$ cat config.mk
export PLATFORM = ihp-sg13g2
export DESIGN_NAME = comma_sync_flat
export DESIGN_NICKNAME = d
export VERILOG_FILES = /design/src/rtl/comma_sync_pkg.sv /design/src/rtl/comma_sync_if.sv /design/src/rtl/comma_sync_detect.sv /design/src/rtl/comma_sync.sv /design/src/flat_wrapper.sv
export SDC_FILE = /design/constraint.sdc
export NUM_CORES = 1
export LEC_CHECK = 0
export BUFFER_PORTS_ARGS = -buffer_cell sg13g2_buf_2
export CAP_MARGIN = 20
export CORE_MARGIN = 20
export CORE_UTILIZATION = 55
export DETAILED_ROUTE_END_ITERATION = 8
export GPL_ROUTABILITY_DRIVEN = 0
export HOLD_SLACK_MARGIN = 0.08
export PLACE_DENSITY = 0.75
export SLEW_MARGIN = 20
export SYNTH_ARGS = -nofsm -noshare
export SYNTH_HDL_FRONTEND = slang
export SYNTH_SLANG_ARGS = --single-unit
$ cat constraint.sdc
create_clock -name clk -period 1.8 [get_ports clk]
set_input_delay 0.27 -clock clk [delete_from_list [all_inputs] [get_ports clk]]
set_output_delay 0.27 -clock clk [all_outputs]
set_load 0.01 [all_outputs]
$ cat src/rtl/comma_sync_pkg.sv
// comma_sync_pkg: shared types and constants for the comma aligner.
// Optional statistics outputs are enabled by defining COMMA_SYNC_STATS_EN.
package comma_sync_pkg;

    // Alignment state machine encoding
    typedef enum logic [1:0] {
        HUNT    = 2'd0,
        CONFIRM = 2'd1,
        LOCKED  = 2'd2
    } state_t;

    // K28.5 in both running-disparity forms
    localparam logic [9:0] K28_5_RDN = 10'b0011111010;
    localparam logic [9:0] K28_5_RDP = 10'b1100000101;

    // Larger of two integers, used to size the lock/loss counters
    function automatic int max2(input int a, input int b);
        return (a > b) ? a : b;
    endfunction

endpackage

$ cat src/rtl/comma_sync_if.sv
// comma_sync_if: raw word input, aligned symbol output and lock status.
// realign_cnt / comma_err exist only when COMMA_SYNC_STATS_EN is defined.
//
// Handshake: a word is accepted on every rising clock edge where in_valid is 1;
// there is no backpressure. out_valid is 1 for exactly one cycle per accepted
// word, one cycle after acceptance; out_data/out_comma are only meaningful
// while out_valid is 1 and hold their last value otherwise.
interface comma_sync_if
    import comma_sync_pkg::*;
#(
    parameter int W = 10
) ();
    localparam int OW = $clog2(W);

    logic [W-1:0]  in_data;
    logic          in_valid;
    logic [W-1:0]  out_data;
    logic          out_valid;
    logic          out_comma;
    logic [OW-1:0] offset;
    logic          locked;
    logic          slip;
    state_t        dbg_state;
`ifdef COMMA_SYNC_STATS_EN
    logic [15:0]   realign_cnt;
    logic          comma_err;
`endif

`ifdef COMMA_SYNC_STATS_EN
    modport master (
        output in_data, in_valid,
        input  out_data, out_valid, out_comma, offset, locked, slip, dbg_state,
        input  realign_cnt, comma_err
    );
    modport slave (
        input  in_data, in_valid,
        output out_data, out_valid, out_comma, offset, locked, slip, dbg_state,
        output realign_cnt, comma_err
    );
`else
    modport master (
        output in_data, in_valid,
        input  out_data, out_valid, out_comma, offset, locked, slip, dbg_state
    );
    modport slave (
        input  in_data, in_valid,
        output out_data, out_valid, out_comma, offset, locked, slip, dbg_state
    );
`endif

endinterface

$ cat src/rtl/comma_sync_detect.sv
// comma_detect: combinational comma search over a 2W-1 bit window.
// Reports every offset holding a comma, whether exactly one matched, and
// the index of the match. Kept lane-agnostic so several lanes can share it.
module comma_detect
    import comma_sync_pkg::*;
#(
    parameter int           W       = 10,
    parameter logic [W-1:0] COMMA_P = W'(K28_5_RDN),
    parameter logic [W-1:0] COMMA_N = W'(K28_5_RDP)
) (
    input  logic [2*W-2:0]         i_window,
    output logic [W-1:0]           o_match,
    output logic                   o_one_hot,
    output logic [$clog2(W)-1:0]   o_k
);
    localparam int OW = $clog2(W);

    // Compare each of the W candidate slices against both comma forms
    always_comb begin
        o_match = '0;
        for (int i = 0; i < W; i++) begin
            if ((i_window[i +: W] == COMMA_P) || (i_window[i +: W] == COMMA_N)) begin
                o_match[i] = 1'b1;
            end
        end
    end

    // Encode the matching index; only trusted when o_one_hot is set
    always_comb begin
        o_k = '0;
        for (int i = 0; i < W; i++) begin
            if (o_match[i]) begin
                o_k = OW'(i);
            end
        end
    end

    assign o_one_hot = (o_match != '0) && ((o_match & (o_match - 1'b1)) == '0);

endmodule

$ cat src/rtl/comma_sync.sv
// comma_sync: comma-based symbol aligner with hysteresis lock/unlock.
// Optional realign_cnt / comma_err outputs under COMMA_SYNC_STATS_EN.
module comma_sync
    import comma_sync_pkg::*;
#(
    parameter int           W        = 10,
    parameter logic [W-1:0] COMMA_P  = W'(K28_5_RDN),
    parameter logic [W-1:0] COMMA_N  = W'(K28_5_RDP),
    parameter int           LOCK_CNT = 3,
    parameter int           LOSS_CNT = 4
) (
    input  logic        clk,
    input  logic        reset,
    comma_sync_if.slave bus
);
    localparam int OW = $clog2(W);
    localparam int CW = $clog2(max2(LOCK_CNT, LOSS_CNT) + 1);
    localparam logic [CW-1:0] LOCK_C = CW'(LOCK_CNT);
    localparam logic [CW-1:0] LOSS_C = CW'(LOSS_CNT);

    state_t          r_state, w_next_state;
    logic [W-2:0]    r_last;
    logic [OW-1:0]   r_offset, w_offset_nxt;
    logic [CW-1:0]   r_good, w_good_nxt, w_good_inc;
    logic [CW-1:0]   r_bad, w_bad_nxt, w_bad_inc;
    logic            r_slip, w_slip_nxt;
    logic            w_err_nxt;
    logic [W-1:0]    r_out_data;
    logic            r_out_valid, r_out_comma;

    logic [2*W-2:0]  w_window;
    logic [W-1:0]    w_match;
    logic            w_one_hot;
    logic [OW-1:0]   w_k;
    logic            w_comma, w_aligned;
    logic [W-1:0]    w_out_word;

    // Previous word sits above the current one; offset 0 is the raw word
    assign w_window   = {r_last, bus.in_data};
    assign w_out_word = w_window[r_offset +: W];
    assign w_comma    = bus.in_valid && w_one_hot;
    assign w_aligned  = w_match[r_offset];
    assign w_good_inc = r_good + 1'b1;
    assign w_bad_inc  = r_bad + 1'b1;

    comma_detect #(
        .W       (W),
        .COMMA_P (COMMA_P),
        .COMMA_N (COMMA_N)
    ) u_detect (
        .i_window  (w_window),
        .o_match   (w_match),
        .o_one_hot (w_one_hot),
        .o_k       (w_k)
    );

    // State register; only accepted words can move the state
    always_ff @(posedge clk or posedge reset) begin
        if (reset) begin
            r_state <= HUNT;
        end else if (bus.in_valid) begin
            r_state <= w_next_state;
        end
    end

    // Next-state: lock after LOCK_CNT aligned commas, drop after LOSS_CNT misaligned
    always_comb begin
        w_next_state = r_state;
        if (w_comma) begin
            case (r_state)
                HUNT:    w_next_state = (LOCK_CNT == 1) ? LOCKED : CONFIRM;
                CONFIRM: if (w_aligned && (w_good_inc >= LOCK_C)) w_next_state = LOCKED;
                LOCKED:  if (!w_aligned && (w_bad_inc >= LOSS_C)) w_next_state = HUNT;
                default: w_next_state = HUNT;
            endcase
        end
    end

    // Counter, offset and pulse updates driven by the current state
    always_comb begin
        w_offset_nxt = r_offset;
        w_good_nxt   = r_good;
        w_bad_nxt    = r_bad;
        w_slip_nxt   = 1'b0;
        w_err_nxt    = 1'b0;
        if (w_comma) begin
            case (r_state)
                HUNT: begin
                    w_offset_nxt = w_k;
                    w_good_nxt   = CW'(1);
                    w_slip_nxt   = (w_k != r_offset);
                end
                CONFIRM: begin
                    if (w_aligned) begin
                        w_good_nxt = w_good_inc;
                        if (w_good_inc >= LOCK_C) w_bad_nxt = '0;
                    end else begin
                        w_offset_nxt = w_k;
                        w_good_nxt   = CW'(1);
                        w_slip_nxt   = 1'b1;
                    end
                end
                LOCKED: begin
                    if (w_aligned) begin
                        w_bad_nxt = '0;
                    end else begin
                        w_err_nxt = 1'b1;
                        if (w_bad_inc >= LOSS_C) begin
                            w_good_nxt = '0;
                            w_bad_nxt  = '0;
                        end else begin
                            w_bad_nxt = w_bad_inc;
                        end
                    end
                end
                default: ;
            endcase
        end
    end

    // Datapath registers; idle cycles hold all but out_valid and slip
    always_ff @(posedge clk or posedge reset) begin
        if (reset) begin
            r_last      <= '0;
            r_offset    <= '0;
            r_good      <= '0;
            r_bad       <= '0;
            r_slip      <= 1'b0;
            r_out_data  <= '0;
            r_out_valid <= 1'b0;
            r_out_comma <= 1'b0;
        end else begin
            r_out_valid <= bus.in_valid;
            r_slip      <= w_slip_nxt;
            if (bus.in_valid) begin
                r_last      <= bus.in_data[W-2:0];
                r_offset    <= w_offset_nxt;
                r_good      <= w_good_nxt;
                r_bad       <= w_bad_nxt;
                r_out_data  <= w_out_word;
                r_out_comma <= (w_out_word == COMMA_P) || (w_out_word == COMMA_N);
            end
        end
    end

    assign bus.out_data  = r_out_data;
    assign bus.out_valid = r_out_valid;
    assign bus.out_comma = r_out_comma;
    assign bus.offset    = r_offset;
    assign bus.locked    = (r_state == LOCKED);
    assign bus.slip      = r_slip;
    assign bus.dbg_state = r_state;

`ifdef COMMA_SYNC_STATS_EN
    logic [15:0] r_realign_cnt;
    logic        r_comma_err;

    // Saturating count of lock losses plus a pulse per misaligned comma
    always_ff @(posedge clk or posedge reset) begin
        if (reset) begin
            r_realign_cnt <= '0;
            r_comma_err   <= 1'b0;
        end else begin
            r_comma_err <= w_err_nxt;
            if (bus.in_valid && (r_state == LOCKED) && (w_next_state == HUNT)
                && (r_realign_cnt != 16'hFFFF)) begin
                r_realign_cnt <= r_realign_cnt + 16'd1;
            end
        end
    end

    assign bus.realign_cnt = r_realign_cnt;
    assign bus.comma_err   = r_comma_err;
`else
    logic w_err_unused;
    assign w_err_unused = w_err_nxt;
`endif

endmodule

$ cat src/flat_wrapper.sv
// flat-port wrapper written by rule: the top's interface ports become plain ports
module comma_sync_flat import comma_sync_pkg::*;
#(
    parameter int           W        = 10,
    parameter logic [W-1:0] COMMA_P  = W'(K28_5_RDN),
    parameter logic [W-1:0] COMMA_N  = W'(K28_5_RDP),
    parameter int           LOCK_CNT = 3,
    parameter int           LOSS_CNT = 4
)
  (clk, reset, bus_in_data, bus_in_valid, bus_out_data, bus_out_valid, bus_out_comma, bus_offset, bus_locked, bus_slip, bus_dbg_state);
  comma_sync_if #(.W(W)) bus_i ();
  input  logic clk;
  input  logic reset;
  input wire logic [$bits(bus_i.in_data)-1:0] bus_in_data;
  input wire logic [$bits(bus_i.in_valid)-1:0] bus_in_valid;
  output wire logic [$bits(bus_i.out_data)-1:0] bus_out_data;
  output wire logic [$bits(bus_i.out_valid)-1:0] bus_out_valid;
  output wire logic [$bits(bus_i.out_comma)-1:0] bus_out_comma;
  output wire logic [$bits(bus_i.offset)-1:0] bus_offset;
  output wire logic [$bits(bus_i.locked)-1:0] bus_locked;
  output wire logic [$bits(bus_i.slip)-1:0] bus_slip;
  output wire logic [$bits(bus_i.dbg_state)-1:0] bus_dbg_state;
  assign bus_i.in_data = bus_in_data;
  assign bus_i.in_valid = bus_in_valid;
  assign bus_out_data = bus_i.out_data;
  assign bus_out_valid = bus_i.out_valid;
  assign bus_out_comma = bus_i.out_comma;
  assign bus_offset = bus_i.offset;
  assign bus_locked = bus_i.locked;
  assign bus_slip = bus_i.slip;
  assign bus_dbg_state = bus_i.dbg_state;
  comma_sync #(.W(W), .COMMA_P(COMMA_P), .COMMA_N(COMMA_N), .LOCK_CNT(LOCK_CNT), .LOSS_CNT(LOSS_CNT)) u_core (.clk(clk), .reset(reset), .bus(bus_i));
endmodule
Yosys cells after proc, flatten, opt, wreduce, memory -nomap -nowiden
Cells that the tools add are included.

Output and inout bits: 20. Register bits after elaboration: 34. Word-level logic and storage cells: 113. Input port bits: 13.

Add/sub/neg operators: 3. Equal/unequal tests: 32. Mux-type cells: 38. Shifts and indexed selects: 1. Reduce and logical (&&, ||, !) cells: 26. $lt $le $gt $ge: 3. Bitwise operators: 1.

Operators by type and width (count): $eq 10x10->1 const B (11); $eq 10x8->1 const B (11); $mux 4 (9); $mux 3 (7); $shiftx 19x5->10 (1); $mux 1 (14); $logic_or 1x1->1 (11); $and 10x10->10 (1); $logic_not 10->1 (1); $ne 2x1->1 const B (5); $reduce_and 5->1 (2); $reduce_bool 10->1 (1); $sub 10x1->10 const B (1); $pmux 3 s3 (1); $pmux 4 s2 (1); $reduce_and 4->1 (2); $add 3x1->3 const B (2); $pmux 2 s3 (1); $pmux 3 s2 (1); $lt 4x5->1 const B (1); $bmux 1 s4 (1); $logic_and 1x1->1 (4); $mux 2 (2); $ne 2x2->1 const B (2); other kinds (10) (11).

Logic depth before layout (Yosys ltp)
Gate-level depths: netlist (run 1).

Depth after elaboration: 15. Mapped depth: 12. Mapped depth without buffers: 8.

Cells and area by module
A second synthesis (run 1) with hierarchy kept.

Cell total of the unflattened synthesis: 314. Area, all modules: 5228.8 um^2.

By module, submodules not included: comma_sync (area an instance 4214.7 um^2, seq. area each 1616.6 um^2, instances 1, cells an instance 209); comma_detect (area an instance 1014.1 um^2, seq. area each 0.0 um^2, instances 1, cells an instance 105).

Least setup slack after synthesis (run 1)
No wires, ideal clock.

Kind: input-to-reg. From: in bus_in_data[8]. To: reg u_core.r_good[1]. Cell stages on the path: 11. Library setup time: 0.129 ns. Arrival: 1.545 ns. Data required time: 1.671 ns. Setup slack: 0.127 ns. Path buffers: 3. Path through: buf_8 > buf_16 > nand3_1 > nor2_1 > a22oi_1 > nand4_1 > nor4_2 > mux2_1 > buf_2 > or4_1 > o21ai_1.

Word-level cells in the longest chain between the ends: 9. Elaborated cells on any way between the ends: 48. Classes of those cells: add/sub (1); eq/ne (19); mux (13); bitwise (1); reduce/logical (14).

RTL lines: from (decl) (line flat_wrapper.sv:14) `input wire logic [$bits(bus_i.in_data)-1:0] bus_in_data;`; $eq 10x8->1 / $eq 10x10->1 (equally long branches) (line comma_sync_detect.sv:22) `if ((i_window[i +: W] == COMMA_P) || (i_window[i +: W] == COMMA_N)) begin`; $logic_or 1x1->1 (line comma_sync_detect.sv:22); $mux 1 (line comma_sync_detect.sv:22); $sub 10x1->10 (line comma_sync_detect.sv:38) `assign o_one_hot = (o_match != '0) && ((o_match & (o_match - 1'b1)) == '0);`; $and 10x10->10 (line comma_sync_detect.sv:38); $logic_not 10->1 (line comma_sync_detect.sv:38); $logic_and 1x1->1 (line comma_sync_detect.sv:38); $logic_and 1x1->1 (line comma_sync.sv:41) `assign w_comma = bus.in_valid && w_one_hot;`; $reduce_and 5->1 (no source line); to (signal assigned) (line comma_sync.sv:138) `r_good <= w_good_nxt;`; to (decl) (line comma_sync.sv:24) `logic [CW-1:0] r_good, w_good_nxt, w_good_inc;`.

Parallel ways exist; a longest one is shown, timed or not. The select of a mux whose other input is x is not followed. A chain may end at the register's enable or synchronous reset.

Worst setup path after layout (run 1)
From: reg u_core.r_last[0]. To: reg u_core.r_good[2].

Word-level cells in the longest chain between the ends: 9. Elaborated cells on any way between the ends: 48. Classes of those cells: add/sub (1); eq/ne (19); mux (13); bitwise (1); reduce/logical (14).

RTL lines: from (decl) (line comma_sync.sv:22) `logic [W-2:0] r_last;`; from (signal assigned) (line comma_sync.sv:136) `r_last <= bus.in_data[W-2:0];`; $eq 10x8->1 / $eq 10x10->1 (equally long branches) (line comma_sync_detect.sv:22); $logic_or 1x1->1 (line comma_sync_detect.sv:22); $mux 1 (line comma_sync_detect.sv:22); $sub 10x1->10 (line comma_sync_detect.sv:38); $and 10x10->10 (line comma_sync_detect.sv:38); $logic_not 10->1 (line comma_sync_detect.sv:38); $logic_and 1x1->1 (line comma_sync_detect.sv:38); $logic_and 1x1->1 (line comma_sync.sv:41); $reduce_and 5->1 (no source line).

Parallel ways exist; a longest one is shown, timed or not. The select of a mux whose other input is x is not followed.

==> flow_summary.ini, run 1 <==
[floorplanning]
io-pin-count = 33
die_area_um2 = 20000
tapCellCount = 0
initial_core_util = 0.570
fp.dieW_um = 142
rows = 26
die_h_um = 142
fp.coreArea_um2 = 9950

[hold_path]
whs_endpoint = u_core.r_last[1]
hp-start = bus_in_data[1]
worstHoldPathType = in -> reg
whs_path_depth = 3

[cts]
cts_made_buffers = 9
clkLatencyLatePin_ns = 0.22
clock_sinks = 33
cts_tree = done
clockBufferDepth = 2
h-tree-depth = 3
clkTransAtPathRegs_ns = 0.04
cts_root_buf = buf_4

[synthesis]
syn_inst = 361
yosysMostFrequentCell = mux2_1
yosysWarnings = 1
yosys_most_used_dff = dfrbpq_1
synth.top_cells.by_area = dfrbpq_1 29%, mux2_1 12%, mux4_1 10%, nand2_1 4.0%, nor4_1 3.6%
netlist_area_um2 = 5670
ys_ff_latch = 33
syn-num-nets = 374
syn_area_per_cell_um2 = 15.7
synth.top_cell.area_share = 0.285
synthTopCellsByCount = 37 x mux2_1, 33 x dfrbpq_1, 31 x nand2_1
yosysTopAreaCell = dfrbpq_1
synth-seq-area-share = 0.285
yosysUniqueCellTypes = 36

[setup_path]
rrSetupSlack_ns = 0.12
startpoint_type = flip-flop
r2r_cells = 11
crit_chain = buf_1 -> nand2b_2 -> nor3_1 -> a22oi_1 -> buf_1 -> nand2_1 -> nor4_2 -> mux2_2 -> buf_1 -> a221oi_1 -> o21ai_1
r2r_end = u_core.r_good[2]
required_ns = 1.90
r2r-start = u_core.r_last[0]
end_kind = flip-flop
arrival_ns = 1.79
cp_slowest_cell = mux2_2
cp_max_fo = 7
crit_path_frequent_cell = buf_1
setup.worst_path.class = reg -> reg
max_stage_delay_ns = 0.27

[drt]
drc_errors = 0
first_pass_iters = 4
vias_per_cell = 6.93
wire_per_inst_um = 26.1
drt_iter0_drc = 225
routed_wl_um = 11500
ant_nets = 0
num_vias = 3051

[timing]
timing.fmax_ghz = 0.594
drv_fanout = 0
post-route-period-util = 0.935
skew_ns = 0.00310
min_period_ns = 1.68
finalSetupViolations = 0
finalHoldViolCount = 0
tightestPinTransition_ns = 0.250
final_max_slew_viol_count = 0
slew_headroom = 0.900
setup_tns_ns = 0

[layout]
fin_util = 0.618
area_growth_pct = 8.48
antenna_cells = 0
drive_above_1_share = 0.170
nNetsFinal = 448

[power_and_ir_drop]
pwr-share-clk = 0.215
powerDensity_nw_per_um2 = 290
cellLeakagePower_nw = 264
pwr-share-comb = 0.174
internal-power_mw = 1.38
power_frac_seq = 0.611
switchingPower_mw = 0.401
switching_share = 0.225
ir_worst_vdd_uv = 2440

[global_route]
grt_busiest_layer = Metal2
overflow = 0
first_global_vias = 2942
grt_use_metal4 = 0
grt_use_total = 0.0789
grt_use_metal3 = 0.117
grt_pass1_wl_um = 18100
antenna_found_initial = 0
grt_max_degree = 9
metal2_usage = 0.211

[place]
numPortBuffers = 32
hpwl_um = 9090

[run_status]
status = completed

[job]
maxCapViolCount = 0
critical path, delay by kind of cell, from the launching register on:
family / cells / cell delay [ns]
multiplexers: 1 / 0.27
AND/OR/NAND/NOR: 4 / 0.40
flip-flops: 1 / 0.22
buffers and inverters: 3 / 0.34
AO/OA/AOI/OAI: 3 / 0.34
placed cells by master, fill, tap and decap left out, drive strengths merged, types with 9 or more instances in the layout:
cell type  Yosys  final
nor4          21     21
inv           23     30
dfrbpq        33     33
mux2          38     38
nand4         10     10
o21ai         16     16
a22oi         14     14
buf           36    108
nand2         31     31
nor2          25     25
a21oi         18     18
nand2b        14     14
mux4          15     15
nor3          16     16
nand3          9      9
power by group through the flow:
stage / logic [mW] / registers [mW] / clock network, mW
3_5_place_dp: 0.304 / 1.10 / 0
4_1_cts: 0.305 / 1.08 / 0.396
2_1_floorplan: 0.244 / 1.08 / 0
5_1_grt: 0.338 / 1.09 / 0.428
3_3_place_gp: 0.296 / 1.09 / 0
6_report: 0.311 / 1.09 / 0.382
cell type report:
cell class | count | area, um2
flip-flops and latches | 33 | 1620
fillers | 559 | 3800
multi-input cells | 269 | 3370
clock buffers | 9 | 131
clock inverters | 7 | 38.1
inverters | 23 | 127
repair buffers | 99 | 856
cell families after synthesis:
family / Yosys count / synth area share
AOI/OAI and AO/OA: 56 / 0.101
xor gates and xnor gates: 4 / 0.0102
buffers and inverters: 59 / 0.122
DFF: 33 / 0.285
muxes: 53 / 0.223
and+or+nand+nor: 156 / 0.258
flip-flops by register name, indices dropped and copies added (netlist names):
name                  count
u_core.bus.out_data      10
u_core.r_last             9
u_core.bus.offset         4
u_core.r_good             3
u_core.bus.dbg_state      2
u_core.r_bad              2
u_core.bus.out_comma      1
u_core.bus.out_valid      1
u_core.bus.slip           1
worst max-delay path by stage:
stage / start / endpoint / slack [ns]
after floorplan: bus_in_data[8] / u_core.r_good[1] / 0.13
after global placement: bus_in_data[9] / u_core.bus.offset[1] / -0.007
after detailed placement: bus_in_data[9] / u_core.r_good[1] / -0.06
after CTS: u_core.r_last[0] / u_core.r_good[2] / 0.02
after global routing: u_core.r_last[0] / u_core.r_good[2] / -0.001
final: u_core.r_last[0] / u_core.r_good[2] / 0.12
per-layer routing:
| metal | vias up | wire (um) |
|---|---|---|
| Metal4 | 0 | 648 |
| Metal2 | 1428 | 5820 |
| Metal3 | 120 | 5000 |
| Metal5 | - | 0 |
| Metal1 | 1503 | - |
timing repair:
action,4_1_cts,5_1_grt
gates resized for setup,0,10
setup buffers,0,5
setup endpoints to repair,0,12
hold buffers,0,0
through the flow:
stage,setup slack (ns),area [um2],total power [mW],std cells,hold slack (ns)
CTS,0.0188,6090,1.79,435,0.242
detailed placement,-0.0574,5920,1.40,419,0.282
global placement,-0.00742,5920,1.39,419,0.281
floorplan,0.127,5670,1.33,361,0.294
finish,0.117,6150,1.78,440,0.261
global route,-0.00122,6150,1.86,440,0.253
Power figures use the tool's default switching activity.
==> run 2: changes to the inputs <==
clock period = 2 ns   (was 1.8 ns; I/O delays follow)
==> run 2 against run 1 <==
Net effect: combinational power shrank 15%; clock-buffer cell count stayed put; utilization shrank 2.4 points; register-to-register slack improved by 0.04 ns; via count shrank 5.9%; sequential share of layout area is 0.95 points higher; sequential cell count is the same; first-iteration DRC count decreased by 0.89%; fmax shrank 8.8%; clock skew is 0.0021 ns higher; die area did not move; largest cell class unchanged.
==> flow_summary.ini, run 2 (synthesis results as in run 1) <==
[run_status]
status = completed

[layout]
final_common_cell = buf_1
area_growth_pct = 4.26
antenna_cells = 0
nNetsFinal = 426
stdcell_count = 418
fill_cells = 549
drive_above_1_share = 0.139
layout_common_cells = 39 x buf_1, 37 x mux2_1, 36 x buf_2
regArea_um2 = 1620
multi_input_area_um2 = 3360
largest_register_ff_count = 10
final_area_um2 = 5910

[hold_path]
whs_path_depth = 3
hp-start = bus_in_data[1]
whs_endpoint = u_core.r_last[1]
worstHoldPathType = in -> reg

[setup_path]
startpoint_type = flip-flop
cp_max_fo = 8
r2r_cells = 9
crit_path_frequent_cell = nand4_1
max_stage_delay_ns = 0.29
setup.worst_path.class = reg -> reg
arrival_ns = 1.95
r2r_end = u_core.r_good[2]
r2r-start = u_core.r_last[0]
rrSetupSlack_ns = 0.15
cp_slowest_cell = dfrbpq_1
crit_chain = nand3b_1 -> nor3_1 -> a22oi_1 -> a221oi_1 -> nand4_1 -> buf_1 -> a21oi_1 -> nand4_1 -> o21ai_1
required_ns = 2.10
end_kind = flip-flop

[global_route]
first_global_vias = 2886
grt_max_degree = 9
overflow = 0
antenna_found_initial = 0
grt_use_total = 0.0779
grt_pass1_wl_um = 17600

[cts]
cts_made_buffers = 9
cts_tree = done
cts_hold_buf = 0
clock_sinks = 33
clockBufferDepth = 2
cts_resized = 0
clkLatencyLatePin_ns = 0.23
cts_setup_buffers = 0
h-tree-depth = 3
clkTransAtPathRegs_ns = 0.04
cts_root_buf = buf_4

[timing]
final_max_slew_viol_count = 0
finalHoldViolCount = 0
post-route-period-util = 0.923
drv_fanout = 0
min_period_ns = 1.85
skew_ns = 0.00524
finalSetupViolations = 0
slew_headroom = 0.887
timing.fmax_ghz = 0.542
rsz0062_at_grt = no
tightestPinTransition_ns = 0.283
setup_tns_ns = 0

[floorplanning]
tapCellCount = 0
die_h_um = 142
io-pin-count = 33
fp.coreArea_um2 = 9950
fp.dieW_um = 142
rows = 26
initial_core_util = 0.570
die_area_um2 = 20000

[power_and_ir_drop]
switching_share = 0.224
ir_worst_vdd_uv = 3090
pwr-share-clk = 0.217
internal-power_mw = 1.23
power_frac_seq = 0.617
power.total_mw = 1.59
cellLeakagePower_nw = 280
pwr-share-comb = 0.166
powerDensity_nw_per_um2 = 268
switchingPower_mw = 0.355

[drt]
wire_per_inst_um = 26.4
ant_nets = 0
first_pass_iters = 4
drt_iter0_drc = 223
vias_per_cell = 6.87
routed_wl_um = 11000
drc_errors = 0
num_vias = 2870

[place]
dp.cells = 402
hpwl_um = 8810
postPlaceCellArea_um2 = 5740
numPortBuffers = 32

[job]
maxCapViolCount = 0
run 2: worst max-delay path: cells and delay by family, from the launching register on:
| kind | cells | cell delay [ns] |
|---|---|---|
| DFF | 1 | 0.29 |
| AOI/OAI and AO/OA | 4 | 0.59 |
| buffers and inverters | 1 | 0.15 |
| and+or+nand+nor | 4 | 0.67 |
run 2: final cells by class:
type | instances | area share
clock inverters | 7 | 0.00645
clock buffers | 9 | 0.0221
multi-input cells | 269 | 0.568
inverters | 23 | 0.0215
repair buffers | 77 | 0.108
flip-flops and latches | 33 | 0.273
run 2: layer usage:
layer / vias to the layer above / wire length, um / part of all wire / global-route usage
Metal5: - / 0 / 0 / 0
Metal1: 1461 / - / - / -
Metal2: 1303 / 5650 / 0.51 / 0.208
Metal3: 106 / 4760 / 0.43 / 0.115
Metal4: 0 / 603 / 0.055 / 0.000710
run 2: worst max path at each step:
stage | start | to | slack (ns) | depth (start not counted)
6_report | u_core.r_last[0] | u_core.r_good[2] | 0.15 | 9
5_1_grt | u_core.r_last[4] | u_core.r_good[2] | 0.01 | 9
4_1_cts | u_core.r_last[0] | u_core.bus.offset[1] | 0.19 | 8
3_5_place_dp | bus_in_data[7] | u_core.bus.offset[1] | 0.09 | 9
3_3_place_gp | bus_in_data[9] | u_core.r_good[2] | 0.11 | 10
2_1_floorplan | bus_in_data[8] | u_core.r_good[1] | 0.30 | 11
run 2: power groups by stage:
stage	logic [mW]	clock network [mW]	registers (mW)
final	0.263	0.344	0.978
after global routing	0.290	0.383	0.984
after CTS	0.263	0.354	0.979
after detailed placement	0.262	0	0.987
after global placement	0.255	0	0.987
after floorplan	0.220	0	0.975
run 2: stage by stage:
step	utilization	hold WS (ns)	setup WS (ns)
floorplan	-	0.294	0.297
global placement	0.577	0.283	0.113
detailed placement	0.577	0.281	0.0917
CTS	0.594	0.265	0.190
global route	0.594	0.258	0.0112
finish	0.594	0.280	0.155
